Note: the PDK is modified. The flow below ran on IHP SG13G2 with a modified .lib file, in which the cells' delays, pin capacitances and power were randomly rescaled. The results are therefore not those of the original IHP SG13G2. The other PDK files (.lef, .gds, wire RC) are unchanged.

`config.mk`:
```
export PLATFORM = ihp-sg13g2
export DESIGN_NAME = fp_accum_seq
export DESIGN_NICKNAME = d
export VERILOG_FILES = /design/src/rtl/fp_accum_seq.sv
export SDC_FILE = /design/constraint.sdc
export NUM_CORES = 1
export LEC_CHECK = 0
export BUFFER_PORTS_ARGS = -buffer_cell sg13g2_buf_2
export CAP_MARGIN = 20
export CORE_ASPECT_RATIO = 0.8
export CORE_MARGIN = 35
export CORE_UTILIZATION = 41
export DETAILED_ROUTE_END_ITERATION = 8
export GPL_TIMING_DRIVEN = 0
export LIB_FILES = /design/modified/sg13g2_stdcell_typ_1p20V_25C.lib
export PLACE_DENSITY_LB_ADDON = 0.25
export SLEW_MARGIN = 20
export SYNTH_ARGS = -nofsm -noshare
export SYNTH_HDL_FRONTEND = slang
export SYNTH_SLANG_ARGS = --single-unit
```
`constraint.sdc`:
```
create_clock -name clk -period 0.8 [get_ports clk]
set_input_delay 0.04 -clock clk [delete_from_list [all_inputs] [get_ports clk]]
set_output_delay 0.04 -clock clk [all_outputs]
set_load 0.05 [all_outputs]
```
`src/rtl/fp_accum_seq.sv`:
```
// Reduces a valid/ready stream of IEEE-754 single operands into one sum per stream, using an external combinational adder.
// Optional FP_ACC_NAN_STICKY_EN: sticky NaN flag forces the stream result to the canonical quiet NaN.
module fp_accum_seq #(
  parameter int unsigned DATA_WIDTH = 32,
  parameter int unsigned CNT_WIDTH  = 8
) (
  input  logic                  clk,
  input  logic                  rst_n,
  input  logic                  in_valid_i,
  output logic                  in_ready_o,
  input  logic [DATA_WIDTH-1:0] in_data_i,
  input  logic                  in_sub_i,
  input  logic                  in_last_i,
  output logic [DATA_WIDTH-1:0] add_a_o,
  output logic [DATA_WIDTH-1:0] add_b_o,
  output logic                  add_symbol_o,
  input  logic [DATA_WIDTH-1:0] add_out_i,
  output logic                  out_valid_o,
  input  logic                  out_ready_i,
  output logic [DATA_WIDTH-1:0] out_data_o,
  output logic [CNT_WIDTH-1:0]  out_count_o
);

  localparam int unsigned MAG_W = DATA_WIDTH - 1;

  typedef enum logic [1:0] {
    IDLE  = 2'd0,
    ACCUM = 2'd1,
    DONE  = 2'd2
  } state_e;

  state_e                state_q, state_d;
  logic [DATA_WIDTH-1:0] acc_q, acc_d;
  logic [CNT_WIDTH-1:0]  cnt_q, cnt_d;
  logic                  in_ready_q;
  logic                  out_valid_q;
  logic                  accept;
  logic [DATA_WIDTH-1:0] signed_in;

  // The adder has an implicit hidden bit, so both signs of zero must bypass it.
  function automatic logic is_zero(input logic [MAG_W-1:0] mag);
    return mag == '0;
  endfunction

`ifdef FP_ACC_NAN_STICKY_EN
  localparam logic [DATA_WIDTH-1:0] QNAN = DATA_WIDTH'(32'h7FC0_0000);
  logic nan_q, nan_d;

  function automatic logic is_nan(input logic [MAG_W-1:0] mag);
    return (mag[MAG_W-1:MAG_W-8] == 8'hFF) && (mag[MAG_W-9:0] != '0);
  endfunction
`endif

  assign accept       = in_valid_i & in_ready_q;
  assign signed_in    = {in_data_i[DATA_WIDTH-1] ^ in_sub_i, in_data_i[MAG_W-1:0]};
  assign add_a_o      = acc_q;
  assign add_b_o      = in_data_i;
  assign add_symbol_o = in_sub_i;
  assign in_ready_o   = in_ready_q;
  assign out_valid_o  = out_valid_q;
  assign out_data_o   = acc_q;
  assign out_count_o  = cnt_q;

  // Next-state and datapath selection.
  always_comb begin
    state_d = state_q;
    acc_d   = acc_q;
    cnt_d   = cnt_q;
`ifdef FP_ACC_NAN_STICKY_EN
    nan_d   = nan_q;
`endif
    unique case (state_q)
      IDLE: begin
        if (accept) begin
          acc_d   = signed_in;
          cnt_d   = CNT_WIDTH'(1);
          state_d = in_last_i ? DONE : ACCUM;
`ifdef FP_ACC_NAN_STICKY_EN
          nan_d   = is_nan(in_data_i[MAG_W-1:0]);
`endif
        end
      end
      ACCUM: begin
        if (accept) begin
          if (is_zero(in_data_i[MAG_W-1:0])) begin
            acc_d = acc_q;
          end else if (is_zero(acc_q[MAG_W-1:0])) begin
            acc_d = signed_in;
          end else begin
            acc_d = add_out_i;
`ifdef FP_ACC_NAN_STICKY_EN
            if (is_nan(add_out_i[MAG_W-1:0])) nan_d = 1'b1;
`endif
          end
`ifdef FP_ACC_NAN_STICKY_EN
          if (is_nan(in_data_i[MAG_W-1:0])) nan_d = 1'b1;
`endif
          if (cnt_q != '1) cnt_d = cnt_q + CNT_WIDTH'(1);
          if (in_last_i) state_d = DONE;
        end
      end
      DONE: begin
        if (out_ready_i) begin
          state_d = IDLE;
`ifdef FP_ACC_NAN_STICKY_EN
          nan_d   = 1'b0;
`endif
        end
      end
      default: state_d = IDLE;
    endcase
`ifdef FP_ACC_NAN_STICKY_EN
    if (nan_d && state_q != DONE) acc_d = QNAN;
`endif
  end

  // State, datapath and registered handshake outputs.
  always_ff @(posedge clk or negedge rst_n) begin
    if (!rst_n) begin
      state_q     <= IDLE;
      acc_q       <= '0;
      cnt_q       <= '0;
      in_ready_q  <= 1'b1;
      out_valid_q <= 1'b0;
`ifdef FP_ACC_NAN_STICKY_EN
      nan_q       <= 1'b0;
`endif
    end else begin
      state_q     <= state_d;
      acc_q       <= acc_d;
      cnt_q       <= cnt_d;
      in_ready_q  <= (state_d != DONE);
      out_valid_q <= (state_d == DONE);
`ifdef FP_ACC_NAN_STICKY_EN
      nan_q       <= nan_d;
`endif
    end
  end

endmodule

```
`ihp-sg13g2_excerpts/config.mk`:
```
# Some lines of ihp-sg13g2/config.mk
# The design's config.mk overrides what is set with ?=.
export DONT_USE_CELLS += \
sg13g2_lgcp_1 \
sg13g2_sighold \
sg13g2_slgcp_1 \
sg13g2_dfrbp_2
export IO_PLACER_V ?= Metal2
export IO_PLACER_H ?= Metal3
export CORE_MARGIN ?= 17.5
export PLACE_DENSITY ?= 0.65
export MIN_ROUTING_LAYER    ?= Metal2
export MAX_ROUTING_LAYER    ?= Metal5
```
`ihp-sg13g2_excerpts/tech.lef`:
```
# Some lines of ihp-sg13g2/lef/sg13g2_tech.lef
LAYER Metal2
  TYPE ROUTING ;
  DIRECTION VERTICAL ;
  PITCH 0.48 ;
  WIDTH 0.20 ;
END Metal2
LAYER Metal3
  TYPE ROUTING ;
  DIRECTION HORIZONTAL ;
  PITCH 0.42 ;
  WIDTH 0.20 ;
END Metal3
LAYER Metal4
  TYPE ROUTING ;
  DIRECTION VERTICAL ;
  PITCH 0.48 ;
  WIDTH 0.20 ;
END Metal4
LAYER Metal5
  TYPE ROUTING ;
  DIRECTION HORIZONTAL ;
  PITCH 0.42 ;
  WIDTH 0.20 ;
END Metal5
# Some lines of ihp-sg13g2/lef/sg13g2_stdcell.lef
SITE CoreSite
  CLASS CORE ;
  SIZE 0.48 BY 3.78 ;
END CoreSite
```
`ihp-sg13g2_excerpts/setRC.tcl`:
```
# Some lines of ihp-sg13g2/setRC.tcl
# Resistance in kohm and capacitance in pF, per um of wire. Final timing uses extracted values instead.
set_layer_rc -layer Metal2 -resistance 2.53519E-03 -capacitance 1.69121E-04
set_layer_rc -layer Metal3 -resistance 1.54329E-03 -capacitance 1.82832E-04
set_layer_rc -layer Metal4 -resistance 6.31424E-04 -capacitance 1.66454E-04
set_layer_rc -layer Metal5 -resistance 6.84051E-04 -capacitance 8.57431E-05
set_wire_rc -signal -resistance 2.07259E-03 -capacitance 1.73072E-04
set_wire_rc -clock -resistance 2.48603E-03 -capacitance 1.44812E-04
```
`ihp-sg13g2_excerpts/modified/cells.lib`:
```
/* modified .lib (not the original values) */
/* Excerpt of the modified library that the flow read. It holds, for a selection of cell families,
   the type with the most total area after synthesis of run 1. It also covers part of the worst
   setup path after synthesis of run 1. Delay tables are given for some arcs of that path, cut to
   the rows and columns near its slews and loads. Further tables are examples, with their first few
   index points only. Other cells, attributes and tables are omitted. */
/* /design/modified/sg13g2_stdcell_typ_1p20V_25C.lib (modified) */
library (sg13g2_stdcell_typ_1p20V_25C) {
  delay_model : table_lookup;
  capacitive_load_unit (1,pf);
  leakage_power_unit : "1pW";
  time_unit : "1ns";
  voltage_unit : "1V";
  input_threshold_pct_fall : 50;
  input_threshold_pct_rise : 50;
  nom_voltage : 1.2;
  output_threshold_pct_fall : 50;
  output_threshold_pct_rise : 50;
  slew_lower_threshold_pct_fall : 20;
  slew_lower_threshold_pct_rise : 20;
  slew_upper_threshold_pct_fall : 80;
  slew_upper_threshold_pct_rise : 80;
  power_lut_template (POWER_7x7ds1) {
    variable_1 : input_transition_time;
    variable_2 : total_output_net_capacitance;
  }
  lu_table_template (TIMING_DELAY_7x7ds1) {
    variable_1 : input_net_transition;
    variable_2 : total_output_net_capacitance;
  }
  power_lut_template (passive_POWER_7x1ds1) {
    variable_1 : input_transition_time;
  }
  cell (sg13g2_a21oi_1) {
    area : 9.072;
    cell_leakage_power : 72.1205;
    pin (Y) {
      direction : "output";
      function : "!((A1*A2)+B1)";
      timing () {
        related_pin : "A1";
        timing_sense : negative_unate;
        timing_type : combinational;
        cell_rise (TIMING_DELAY_7x7ds1) {
          index_1 ("0.0186, 0.0966, 0.174");
          index_2 ("0.001, 0.0234, 0.039");
          values ( \
            "0.0309607, 0.117944, 0.177366", \
            "0.0479475, 0.139367, 0.199069", \
            "0.0572462, 0.157378, 0.21784" \
          );
        }
      }
    }
    pin (A1) {
      direction : "input";
      capacitance : 0.00331531;
      rise_capacitance : 0.00328451;
      fall_capacitance : 0.00334611;
    }
    pin (A2) {
      direction : "input";
      capacitance : 0.00335444;
      rise_capacitance : 0.0034054;
      fall_capacitance : 0.00330348;
    }
    pin (B1) {
      direction : "input";
      capacitance : 0.00316612;
      rise_capacitance : 0.00324368;
      fall_capacitance : 0.00308857;
    }
  }
  cell (sg13g2_and4_1) {
    area : 14.5152;
    cell_leakage_power : 192.924;
    pin (X) {
      direction : "output";
      function : "(A*B*C*D)";
      timing () {
        related_pin : "A";
        timing_sense : positive_unate;
        timing_type : combinational;
        cell_rise (TIMING_DELAY_7x7ds1) {
          index_1 ("0.0186, 0.0966, 0.174");
          index_2 ("0.001, 0.0234, 0.039");
          values ( \
            "0.11037, 0.19075, 0.234951", \
            "0.139544, 0.220591, 0.264713", \
            "0.163372, 0.245308, 0.289724" \
          );
        }
      }
    }
    pin (A) {
      direction : "input";
      capacitance : 0.00244086;
      rise_capacitance : 0.00242709;
      fall_capacitance : 0.00245463;
    }
    pin (B) {
      direction : "input";
      capacitance : 0.00257066;
      rise_capacitance : 0.00260617;
      fall_capacitance : 0.00253515;
    }
    pin (C) {
      direction : "input";
      capacitance : 0.00256593;
      rise_capacitance : 0.00261102;
      fall_capacitance : 0.00252083;
    }
    pin (D) {
      direction : "input";
      capacitance : 0.00257412;
      rise_capacitance : 0.00262894;
      fall_capacitance : 0.0025193;
    }
  }
  cell (sg13g2_buf_1) {
    area : 7.2576;
    cell_leakage_power : 86.0473;
    pin (X) {
      direction : "output";
      function : "A";
      internal_power () {
        related_pin : "A";
        rise_power (POWER_7x7ds1) {
          index_1 ("0.0186, 0.0966, 0.174");
          index_2 ("0.001, 0.0234");
          values ( \
            "0.00765732, 0.00820672", \
            "0.00729369, 0.00774401", \
            "0.00734459, 0.00767494" \
          );
        }
      }
    }
    pin (A) {
      direction : "input";
      capacitance : 0.00228602;
      rise_capacitance : 0.00231566;
      fall_capacitance : 0.00225639;
    }
  }
  cell (sg13g2_buf_16) {
    area : 45.36;
    pin (X) {
      direction : "output";
      function : "A";
      timing () {
        related_pin : "A";
        timing_sense : positive_unate;
        timing_type : combinational;
        cell_rise (TIMING_DELAY_7x7ds1) {
          index_1 ("0.0186, 0.0966");
          index_2 ("0.001, 0.3744, 0.624");
          values ( \
            "0.0526114, 0.122145, 0.163563", \
            "0.0879934, 0.158649, 0.199979" \
          );
        }
      }
    }
    pin (A) {
      direction : "input";
      capacitance : 0.0172204;
      rise_capacitance : 0.0175092;
      fall_capacitance : 0.0169316;
    }
  }
  cell (sg13g2_dfrbpq_1) {
    area : 48.9888;
    cell_leakage_power : 612.619;
    pin (Q) {
      direction : "output";
      function : "IQ";
      timing () {
        related_pin : "CLK";
        timing_sense : non_unate;
        timing_type : rising_edge;
        cell_fall (TIMING_DELAY_7x7ds1) {
          index_1 ("0.0186, 0.0966");
          index_2 ("0.0234, 0.039, 0.0648");
          values ( \
            "0.131744, 0.153551, 0.189541", \
            "0.155517, 0.17741, 0.213382" \
          );
        }
      }
    }
    pin (CLK) {
      direction : "input";
      capacitance : 0.00288047;
      rise_capacitance : 0.00308812;
      fall_capacitance : 0.0026382;
      internal_power () {
        rise_power (passive_POWER_7x1ds1) {
          index_1 ("0.0186, 0.0966, 0.174");
          values ( \
            "0.0163493, 0.0157775, 0.0158166" \
          );
        }
      }
    }
    pin (D) {
      direction : "input";
      capacitance : 0.0014764;
      rise_capacitance : 0.00146591;
      fall_capacitance : 0.00148691;
    }
    pin (RESET_B) {
      direction : "input";
      capacitance : 0.00529013;
      rise_capacitance : 0.00530045;
      fall_capacitance : 0.00528152;
    }
    ff (IQ,IQN) {
      clear : "RESET_B'";
      clocked_on : "CLK";
      next_state : "D";
    }
  }
  cell (sg13g2_inv_1) {
    area : 5.4432;
    cell_leakage_power : 44.1022;
    pin (Y) {
      direction : "output";
      function : "!(A)";
      timing () {
        related_pin : "A";
        timing_sense : negative_unate;
        timing_type : combinational;
        cell_rise (TIMING_DELAY_7x7ds1) {
          index_1 ("0.0186, 0.0966");
          index_2 ("0.001, 0.0234, 0.039");
          values ( \
            "0.0160405, 0.0662196, 0.0999469", \
            "0.0310701, 0.0993556, 0.134427" \
          );
        }
      }
    }
    pin (A) {
      direction : "input";
      capacitance : 0.00312552;
      rise_capacitance : 0.00318193;
      fall_capacitance : 0.00306912;
    }
  }
  cell (sg13g2_mux2_1) {
    area : 18.144;
    cell_leakage_power : 246.339;
    pin (X) {
      direction : "output";
      function : "(!S*A0)+(S*A1)";
      timing () {
        related_pin : "A1";
        timing_sense : positive_unate;
        timing_type : combinational;
        cell_fall (TIMING_DELAY_7x7ds1) {
          index_1 ("0.0186, 0.0966, 0.174");
          index_2 ("0.001, 0.0234, 0.039");
          values ( \
            "0.0737151, 0.130544, 0.159057", \
            "0.097793, 0.155372, 0.184033", \
            "0.116051, 0.175245, 0.204115" \
          );
        }
      }
      internal_power () {
        related_pin : "S";
        rise_power (POWER_7x7ds1) {
          index_1 ("0.0186, 0.0966, 0.174");
          index_2 ("0.001, 0.0234, 0.039");
          values ( \
            "0.0104383, 0.010876, 0.0109076", \
            "0.0103332, 0.0107487, 0.0108159", \
            "0.0102974, 0.0106314, 0.0107023" \
          );
        }
      }
    }
    pin (A0) {
      direction : "input";
      capacitance : 0.00261372;
      rise_capacitance : 0.00265363;
      fall_capacitance : 0.0025738;
    }
    pin (A1) {
      direction : "input";
      capacitance : 0.00271153;
      rise_capacitance : 0.00275129;
      fall_capacitance : 0.00267178;
    }
    pin (S) {
      direction : "input";
      capacitance : 0.00474729;
      rise_capacitance : 0.00479079;
      fall_capacitance : 0.00470379;
    }
  }
  cell (sg13g2_nand3_1) {
    area : 9.072;
    cell_leakage_power : 81.0819;
    pin (Y) {
      direction : "output";
      function : "!(A*B*C)";
    }
    pin (A) {
      direction : "input";
      capacitance : 0.00287977;
      rise_capacitance : 0.00291574;
      fall_capacitance : 0.0028438;
    }
    pin (B) {
      direction : "input";
      capacitance : 0.00300949;
      rise_capacitance : 0.00311491;
      fall_capacitance : 0.00290407;
    }
    pin (C) {
      direction : "input";
      capacitance : 0.00297917;
      rise_capacitance : 0.00310025;
      fall_capacitance : 0.00285809;
    }
  }
  cell (sg13g2_nand4_1) {
    area : 10.8864;
    pin (Y) {
      direction : "output";
      function : "!(A*B*C*D)";
      timing () {
        related_pin : "D";
        timing_sense : negative_unate;
        timing_type : combinational;
        cell_fall (TIMING_DELAY_7x7ds1) {
          index_1 ("0.0966, 0.174");
          index_2 ("0.001, 0.0234");
          values ( \
            "0.102266, 0.272586", \
            "0.11891, 0.29463" \
          );
        }
      }
    }
    pin (A) {
      direction : "input";
      capacitance : 0.00287103;
      rise_capacitance : 0.00290247;
      fall_capacitance : 0.00283958;
    }
    pin (B) {
      direction : "input";
      capacitance : 0.00301034;
      rise_capacitance : 0.00310698;
      fall_capacitance : 0.00291369;
    }
    pin (C) {
      direction : "input";
      capacitance : 0.00302907;
      rise_capacitance : 0.00313842;
      fall_capacitance : 0.00291972;
    }
    pin (D) {
      direction : "input";
      capacitance : 0.00299934;
      rise_capacitance : 0.00312127;
      fall_capacitance : 0.00287742;
    }
  }
  cell (sg13g2_nor4_1) {
    area : 10.8864;
    pin (Y) {
      direction : "output";
      function : "!(A+B+C+D)";
      timing () {
        related_pin : "A";
        timing_sense : negative_unate;
        timing_type : combinational;
        cell_rise (TIMING_DELAY_7x7ds1) {
          index_1 ("0.0966, 0.174, 0.3294");
          index_2 ("0.001, 0.0234");
          values ( \
            "0.11434, 0.331025", \
            "0.12799, 0.346665", \
            "0.146626, 0.374348" \
          );
        }
      }
    }
    pin (A) {
      direction : "input";
      capacitance : 0.00343476;
      rise_capacitance : 0.00339526;
      fall_capacitance : 0.00347425;
    }
    pin (B) {
      direction : "input";
      capacitance : 0.00345345;
      rise_capacitance : 0.00344295;
      fall_capacitance : 0.00346394;
    }
    pin (C) {
      direction : "input";
      capacitance : 0.00341818;
      rise_capacitance : 0.0034341;
      fall_capacitance : 0.00340225;
    }
    pin (D) {
      direction : "input";
      capacitance : 0.00325748;
      rise_capacitance : 0.00336313;
      fall_capacitance : 0.00315184;
    }
  }
  cell (sg13g2_nor4_2) {
    area : 21.7728;
    cell_leakage_power : 205.521;
    pin (Y) {
      direction : "output";
      function : "!(A+B+C+D)";
    }
    pin (A) {
      direction : "input";
      capacitance : 0.00662271;
      rise_capacitance : 0.0065462;
      fall_capacitance : 0.00669921;
    }
    pin (B) {
      direction : "input";
      capacitance : 0.00657473;
      rise_capacitance : 0.00655478;
      fall_capacitance : 0.00659467;
    }
    pin (C) {
      direction : "input";
      capacitance : 0.00652287;
      rise_capacitance : 0.00655517;
      fall_capacitance : 0.00649057;
    }
    pin (D) {
      direction : "input";
      capacitance : 0.00636407;
      rise_capacitance : 0.00657648;
      fall_capacitance : 0.00615165;
    }
  }
  cell (sg13g2_o21ai_1) {
    area : 9.072;
    cell_leakage_power : 126.64;
    pin (Y) {
      direction : "output";
      function : "!((A1+A2)*B1)";
      timing () {
        related_pin : "A1";
        timing_sense : negative_unate;
        timing_type : combinational;
        cell_rise (TIMING_DELAY_7x7ds1) {
          index_1 ("0.0186, 0.0966");
          index_2 ("0.001, 0.0234");
          values ( \
            "0.0421101, 0.140885", \
            "0.0600694, 0.1613" \
          );
        }
      }
    }
    pin (A1) {
      direction : "input";
      capacitance : 0.00401214;
      rise_capacitance : 0.00412237;
      fall_capacitance : 0.00390191;
    }
    pin (A2) {
      direction : "input";
      capacitance : 0.00397531;
      rise_capacitance : 0.00419777;
      fall_capacitance : 0.00375286;
    }
    pin (B1) {
      direction : "input";
      capacitance : 0.00381946;
      rise_capacitance : 0.00392655;
      fall_capacitance : 0.00371237;
    }
  }
  cell (sg13g2_or4_1) {
    area : 14.5152;
    cell_leakage_power : 148.931;
    pin (X) {
      direction : "output";
      function : "(A+B+C+D)";
      timing () {
        related_pin : "A";
        timing_sense : positive_unate;
        timing_type : combinational;
        cell_rise (TIMING_DELAY_7x7ds1) {
          index_1 ("0.0186, 0.0966, 0.174");
          index_2 ("0.001, 0.0234");
          values ( \
            "0.0425565, 0.0864303", \
            "0.0696969, 0.113474", \
            "0.0884514, 0.133007" \
          );
        }
      }
    }
    pin (A) {
      direction : "input";
      capacitance : 0.0024067;
      rise_capacitance : 0.00241895;
      fall_capacitance : 0.00239445;
    }
    pin (B) {
      direction : "input";
      capacitance : 0.00232235;
      rise_capacitance : 0.00235499;
      fall_capacitance : 0.00228972;
    }
    pin (C) {
      direction : "input";
      capacitance : 0.00229188;
      rise_capacitance : 0.00233929;
      fall_capacitance : 0.00224448;
    }
    pin (D) {
      direction : "input";
      capacitance : 0.00221553;
      rise_capacitance : 0.00231251;
      fall_capacitance : 0.00211855;
    }
  }
  cell (sg13g2_xor2_1) {
    area : 14.5152;
    cell_leakage_power : 238.414;
    pin (X) {
      direction : "output";
      function : "(A^B)";
      timing () {
        related_pin : "A";
        timing_sense : non_unate;
        timing_type : combinational;
        cell_rise (TIMING_DELAY_7x7ds1) {
          index_1 ("0.0186, 0.0966");
          index_2 ("0.001, 0.0234");
          values ( \
            "0.0510918, 0.16588", \
            "0.0759855, 0.194677" \
          );
        }
      }
    }
    pin (A) {
      direction : "input";
      capacitance : 0.00540055;
      rise_capacitance : 0.00546483;
      fall_capacitance : 0.00533627;
    }
    pin (B) {
      direction : "input";
      capacitance : 0.00482747;
      rise_capacitance : 0.00490376;
      fall_capacitance : 0.00475118;
    }
  }
}
```
# results with the modified .lib
Cells and area after synthesis of run 1, for the excerpt's cell types
Instances and area: dfrbpq_1 (count 43, area 2106.5 µm²); mux2_1 (count 62, area 1124.9 µm²); buf_1 (count 65, area 471.7 µm²); buf_16 (count 3, area 136.1 µm²); o21ai_1 (count 13, area 117.9 µm²); nor4_2 (count 5, area 108.9 µm²); nor4_1 (count 9, area 98.0 µm²); nand3_1 (count 6, area 54.4 µm²); a21oi_1 (count 5, area 45.4 µm²); nand4_1 (count 4, area 43.5 µm²); inv_1 (count 3, area 16.3 µm²); and4_1 (count 1, area 14.5 µm²); or4_1 (count 1, area 14.5 µm²); xor2_1 (count 1, area 14.5 µm²); other types (15) (count 35, area 419.1 µm²); total (count 256, area 4786.4 µm²).

Cell delays on the worst setup path before layout of run 1
OpenSTA, ideal clock, no wires.

Path kind: register to register. Launch clock arrival: 0.0000 ns.

Arc by arc: dfrbpq_1 (timing arc CLK -> Q, edge in and out rise -> fall, input transition 0.0000 ns, fanout 4, load capacitance 0.0583 pF, cell delay 0.1748 ns, arrival at the output 0.1748 ns); nor4_1 (timing arc A -> Y, edge in and out fall -> rise, input transition 0.1151 ns, fanout 1, load capacitance 0.0031 pF, cell delay 0.1382 ns, arrival at the output 0.3130 ns); nand4_1 (timing arc D -> Y, edge in and out rise -> fall, input transition 0.1017 ns, fanout 1, load capacitance 0.0039 pF, cell delay 0.1255 ns, arrival at the output 0.4384 ns); o21ai_1 (timing arc A1 -> Y, edge in and out fall -> rise, input transition 0.0863 ns, fanout 1, load capacitance 0.0088 pF, cell delay 0.0928 ns, arrival at the output 0.5312 ns); buf_8 (timing arc A -> X, edge in and out rise -> rise, input transition 0.0811 ns, fanout 5, load capacitance 0.0621 pF, cell delay 0.1038 ns, arrival at the output 0.6350 ns); buf_16 (timing arc A -> X, edge in and out rise -> rise, input transition 0.0434 ns, fanout 10, load capacitance 0.0479 pF, cell delay 0.0726 ns, arrival at the output 0.7076 ns); mux2_1 (timing arc S -> X, edge in and out rise -> fall, input transition 0.0253 ns, fanout 1, load capacitance 0.0027 pF, cell delay 0.1113 ns, arrival at the output 0.8189 ns); mux2_1 (timing arc A1 -> X, edge in and out fall -> fall, input transition 0.0262 ns, fanout 1, load capacitance 0.0015 pF, cell delay 0.0773 ns, arrival at the output 0.8962 ns).

Arrival time: 0.8962 ns. Data required time: 0.7246 ns. Path slack: -0.1716 ns.

# results with the modified .lib
==> results of run 1 <==
[layer usage]
| metal | up-vias | track usage [%] | wire (um) |
|---|---|---|---|
| Metal1 | 1327 | - | - |
| Metal2 | 1136 | 16.0 | 8950 |
| Metal3 | 37 | 11.1 | 7580 |
| Metal4 | 0 | 0 | 110 |
| Metal5 | - | 0 | 0 |
[per-stage QoR]
stage | std cells | TNS (ns) | total power (W) | hold WS [ns]
detailed placement | 446 | -14.07 | 0.0128 | 0.187
global placement | 432 | -6.97 | 0.0127 | 0.185
floorplan | 256 | -3.54 | 0.0106 | 0.101
finish | 483 | -6.60 | 0.0141 | 0.0296
global route | 483 | -8.38 | 0.0146 | 0.00392
CTS | 473 | -7.50 | 0.0142 | 0.0155
[report_power, final]
group / switching [W] / internal [W]
clock network: 0.000498 / 0.000615
logic: 0.00366 / 0.00283
registers: 0.000556 / 0.00596
total: 0.00472 / 0.00941
[worst max-delay path, stage by stage, from the launching register on]
cell	delay, ns
dfrbpq_2	0.12
nor4_2	0.13
nand4_1	0.15
o21ai_1	0.10
buf_8	0.11
buf_16	0.07
buf_16	0.06
mux2_1	0.12
mux2_1	0.09
[flip-flops by register name (all words and copies together), names as in the netlist]
register and flops:
add_a_o 32, in_ready_o 1, out_count_o 8, out_valid_o 1
state_q 1
[cell families after synthesis]
group           Yosys count  synth area share (%)
mux                      65                  24.8
simple gates             51                  11.8
xor+xnor                  1                 0.303
flops                    43                  44.0
buf+inv                  76                  15.2
compound gates           20                  3.94
[worst paths after layout]
path	startpoint	to	slack (ns)	depth (start not counted)
setup / recovery	add_a_o[18]	add_a_o[11]	-0.24	8
hold / removal	add_out_i[18]	add_a_o[18]	0.03	3
setup reg to reg	add_a_o[18]	add_a_o[11]	-0.24	8
hold reg to reg	out_count_o[7]	out_count_o[7]	0.20	2
max in group asynchronous	rst_n	add_a_o[28]	0.37	3
min in group asynchronous	rst_n	add_a_o[13]	0.14	2
[cell type report]
type                            instances  area share [%]
Buffer                                 72            9.91
Clock inverter                          5           0.384
Sequential cell                        43            30.6
Inverter                                3           0.230
Timing Repair Buffer                  212            28.2
Multi-Input combinational cell        137            28.7
Clock buffer                           11            2.05
[timing repair]
action,CTS,global route
setup buffers,9,12
gates resized for setup,20,2
endpoints found under the hold margin,3,0
endpoints found under the setup margin,39,40
hold buffers,2,0
cloned,0,0
pin swaps,6,7
[cell usage in the layout, fill, tap and decap left out, drive strengths merged, types with 2 or more instances in the layout]
cell type and n:
o21ai 13, nand2b 4, nor4 14, dfrbpq 43
mux2 65, inv 8, nand2 6, a21o 2
a21oi 5, nor3 4, dlygate4sd3 2, nand3 6
buf 293, nor2b 2, nand4 4, nor2 6
==> impl_results.md, run 1 <==
* Critical path launch point type: flop
* N_taps at 0
* Run status: finished with violations
* Antenna violations before repair at 0
* Worst-margin pin slew at 0.234 ns
* Dpl cell area at 6600 sq um
* Initial DRC count at 129
* CORE AREA at 10900 sq um
* Max-fanout violation count at 0
* Vias per cell at 5.18
* Largest cells by area after synthesis: dfrbpq_1, mux2_1, buf_1, buf_16, o21ai_1
* DPL Wire Length at 14300 um
* Pre-Repair DR Iteration Count at 4
* Reg area at 2170 sq um
* Crit path kind: reg2reg
* Final setup viols at 34
* Area Growth Syn to Fin at 48.1%
* Area share of the largest cell type after synthesis at 44.0%
* Fin. Hold Viols at 0
* Syn Nets at 326
* Number of core rows at 24
* Hold Path Class: in2reg
* Final #Nets at 548
* DIE HEIGHT at 167 um
* Largest net degree at the start of global routing at 9
* WL/cell at 34.4 um
* Failing checks: negative setup slack
* GRT Total Usage at 6.66%
* Final slew viol count at 0
* Post-route cell area at 7090 sq um
* Initial Util at 43.8%
* Main flop type after synthesis: dfrbpq_1
* ANT nets after route at 0
* TritonCTS clock tree: done
* Max-Cap Viols at 0
* Clock tree buffer depth at 2
* Area occupied by multi-input gates at 2030 sq um
* Power per cell area at 1990 nW/um^2
* Placement Setup Slack at -0.495 ns
* Grt ovf at 0
* Syn_area_per_cell at 18.7 sq um
* Synthesized flop and latch total at 43
* Crit end category: flop
* Rel. slew slack at 90.7%
* RSZ-0062 raised after global routing: true
* Cell area after synthesis at 4790 sq um
* TritonCTS Buffers at 9
* Fmax at 0.962 GHz
* Area leader, netlist: dfrbpq_1
* CP arrival at 1.19 ns
* Cell with the most instances after synthesis: buf_1
* Period minus WS final at 1.04 ns
* Proportion of layout cells with a drive suffix above 1 at 52.4%
* Ant. Diodes at 0
* Final Wtd Congestion at 0.614
* Crit Path Max Fanout at 8
* Clock transition at the registers of the reported paths at 0.04 ns
* Global-route wire length before repair at 22500 um
* Sequential share of the synthesized area at 44.0%
* Final worst setup slack at -0.240 ns
* CP required at 0.95 ns
* Port Buffers at 176
* Io pins at 177
* CTS root buf: buf_4
* Fin crit share at 130%
* Fillers at 556
* Ys Warns at 1
* Lkg Pwr at 298 nW
* Via count at 2500
* Synth cell types at 29
* Die area at 31800 sq um
* Worst clock skew at 0.00365 ns
* Post-layout util at 64.9%
* DRC Markers at 0
* CTS Sinks at 43
* Cells after Synth at 256
* VDD IR-drop max at 0.0252 V
* Worst skew pair latency at 0.22 ns
* Die Span X at 191 um
* # H-tree levels at 3
* Synth cell count leaders: buf_1, mux2_1, dfrbpq_1, o21ai_1, nor4_1
* Post-Route WL at 16600 um
* Vias in the first global route at 2593
Power figures use the tool's default switching activity.
==> inputs of run 2 (changes only) <==
--- a/config.mk
+++ b/config.mk
@@ -8,12 +8,11 @@
 export BUFFER_PORTS_ARGS = -buffer_cell sg13g2_buf_2
 export CAP_MARGIN = 20
 export CORE_ASPECT_RATIO = 0.8
-export CORE_MARGIN = 35
 export CORE_UTILIZATION = 41
 export DETAILED_ROUTE_END_ITERATION = 8
 export GPL_TIMING_DRIVEN = 0
 export LIB_FILES = /design/modified/sg13g2_stdcell_typ_1p20V_25C.lib
-export PLACE_DENSITY_LB_ADDON = 0.25
+export PLACE_DENSITY = 0.78
 export SLEW_MARGIN = 20
 export SYNTH_ARGS = -nofsm -noshare
 export SYNTH_HDL_FRONTEND = slang
# results with the modified .lib
==> run 2 against run 1 <==
- the flow still finishes with violations (negative setup slack)
- largest power group unchanged
- sequential share of layout area shrank 0.17 points
- critical path depth shrank 1
- flip-flop and latch count is the same
- final cell count grew 0.41%
- die area shrank 35%
- clock-buffer cell count shrank 1
- non-clock buffer count grew 3
- critical endpoint is now add_a_o[2]
- sequential power is essentially flat
- clock skew shrank 0.00077 ns
- power shrank 0.29%
- register-to-register slack is essentially flat
==> impl_results.md, run 2 (synthesis results as in run 1) <==
* Finished Layout Cells at 485 (+0.41%)
* Final slew viol count at 0 (unchanged)
* GRT Total Usage at 8.73% (+2.1 points)
* Area Growth Syn to Fin at 48.9%
* Final setup viols at 33 (-2.9%)
* Port Buffers at 176 (unchanged)
* Crit Reg-Reg Startpoint: in_ready_o
* Hold Path Class: in2reg
* Worst clock skew at 0.00287 ns (-0.000775 ns)
* Pre-Repair DR Iteration Count at 4 (unchanged)
* Via count at 2541 (+1.6%)
* RSZ-0062 raised after global routing: true
* CP arrival at 1.17 ns (-0.02 ns)
* Clock tree buffer depth at 2 (unchanged)
* Worst-margin pin slew at 0.232 ns (-0.00149 ns)
* Fin. Hold Viols at 0 (unchanged)
* Final Wtd Congestion at 0.607 (-1.1%)
* Dpl cell area at 6600 sq um (unchanged)
* CTS root buf: buf_4
* Largest net degree at the start of global routing at 9 (unchanged)
* Fmax at 0.973 GHz (+1.2%)
* DPL Wire Length at 11200 um (-21%)
* DRC Markers at 0 (unchanged)
* Crit end category: flop
* Worst skew pair latency at 0.21 ns (about the same)
* Crit Path Max Fanout at 8 (unchanged)
* HP Start: add_out_i[17]
* Initial Util at 42.0% (-1.8 points)
* Critical path launch point type: flop
* # H-tree levels at 3 (unchanged)
* Proportion of layout cells with a drive suffix above 1 at 52.8% (+0.40 points)
* Number of core rows at 25 (+4.2%)
* Initial DRC count at 170 (+32%)
* Crit path kind: reg2reg
* Lkg Pwr at 323 nW (+8.6%)
* N_taps at 0 (unchanged)
* Die area at 20500 sq um (-35%)
* Failing checks: negative setup slack
* Antenna violations before repair at 0 (unchanged)
* CORE AREA at 11400 sq um (+4.2%)
* Run status: finished with violations
* Die Span X at 156 um (-18%)
* WL/cell at 28.2 um (-18%)
* Post-Route WL at 13700 um (-18%)
* Final worst setup slack at -0.228 ns (+0.0121 ns)
* Global-route wire length before repair at 19900 um (-12%)
* Max-Cap Viols at 0 (unchanged)
* Critical path origin: in_ready_o
* Largest register FFs at 32 (unchanged)
* Vias in the first global route at 2665 (+2.8%)
* CTS Sinks at 43 (unchanged)
* Fin crit share at 128% (-1.5 points)
* Rel. slew slack at 90.7% (about the same)
* CP required at 0.94 ns (about the same)
* Grt ovf at 0 (unchanged)
* Max-fanout violation count at 0 (unchanged)
* ANT nets after route at 0 (unchanged)
* Placed cells at 446 (unchanged)
* TritonCTS clock tree: done
* Commonest non-fill, non-tap cell in the layout: buf_2
* Ant. Diodes at 0 (unchanged)
* Io pins at 177 (unchanged)
* DIE HEIGHT at 132 um (-21%)
* Vias per cell at 5.24 (+1.2%)
* Final #Nets at 551 (+0.55%)
* Post-route cell area at 7130 sq um (+0.56%)
* Power per cell area at 1980 nW/um^2 (-0.85%)
* Commonest non-fill, non-tap cells in the layout: buf_2, buf_1, mux2_1, dfrbpq_2, o21ai_1
* VDD IR-drop max at 0.0216 V (-14%)
* Period minus WS final at 1.03 ns (-0.0121 ns)
* Clock transition at the registers of the reported paths at 0.04 ns (about the same)
* TritonCTS Buffers at 9 (unchanged)
==> run 2: cell count changes in the layout (fill, tap and decap cells not counted), sizes merged <==
cell,change
buf,+2
==> run 2: path summary, 6_finish.rpt <==
| check | to | slack (ns) | depth (start not counted) |
|---|---|---|---|
| max | add_a_o[2] | -0.23 | 7 |
| min | add_a_o[17] | 0.04 | 3 |
| max reg2reg | add_a_o[2] | -0.23 | 7 |
| min reg2reg | out_count_o[7] | 0.19 | 2 |
| max in group asynchronous | add_a_o[26] | 0.36 | 3 |
| min in group asynchronous | add_a_o[25] | 0.10 | 2 |
==> run 2: final cells by class <==
cell class / count / area (sq um)
buffer: 72 / 702
inverter: 3 / 16.3
multi-input combinational: 137 / 2030
sequential: 43 / 2170
fill: 605 / 4260
clock inverter: 5 / 27.2
clock buffer: 10 / 138
timing repair buffer: 215 / 2040
==> run 2: what timing repair did <==
item | CTS | global route
pin swaps | 8 | 7
gates resized for setup | 18 | 6
endpoints found under the hold margin | 2 | 0
hold buffers | 2 | 0
setup endpoints to repair | 39 | 40
setup buffers | 15 | 9
==> run 2: per-layer routing <==
| metal | share of wire (%) | GRT usage, % | up-vias | routed length (um) |
|---|---|---|---|---|
| Metal5 | 0 | 0 | - | 0 |
| Metal4 | 1.9 | 0 | 0 | 258 |
| Metal3 | 45 | 13.9 | 64 | 6110 |
| Metal2 | 53 | 21.8 | 1148 | 7330 |
| Metal1 | - | - | 1329 | - |
==> run 2: report_power, final <==
part           internal (W)  total, W  switching (W)
Combinational       0.00287   0.00647        0.00359
Sequential          0.00596   0.00653       0.000566
Clock              0.000597   0.00109       0.000496
Total               0.00943    0.0141        0.00465
==> run 2: critical path, stage by stage (launching register included) <==
cell and delay [ns]:
dfrbpq_1 0.11, nor2b_1 0.12, nand2b_2 0.14, nor2_2 0.14, buf_8 0.10, buf_8 0.06
buf_2 0.13, mux2_1 0.14
==> run 2: stage by stage <==
step	util (%)	hold slack, ns	power (W)	setup slack (ns)	setup TNS (ns)
floorplan	-	0.101	0.0106	-0.109	-3.54
finish	62.6	0.0394	0.0141	-0.228	-6.41
CTS	62.2	0.0309	0.0141	-0.270	-8.05
global placement	57.1	0.185	0.0125	-0.239	-7.44
global route	62.6	0.0182	0.0146	-0.338	-10.03
detailed placement	58.0	0.184	0.0127	-0.471	-13.81
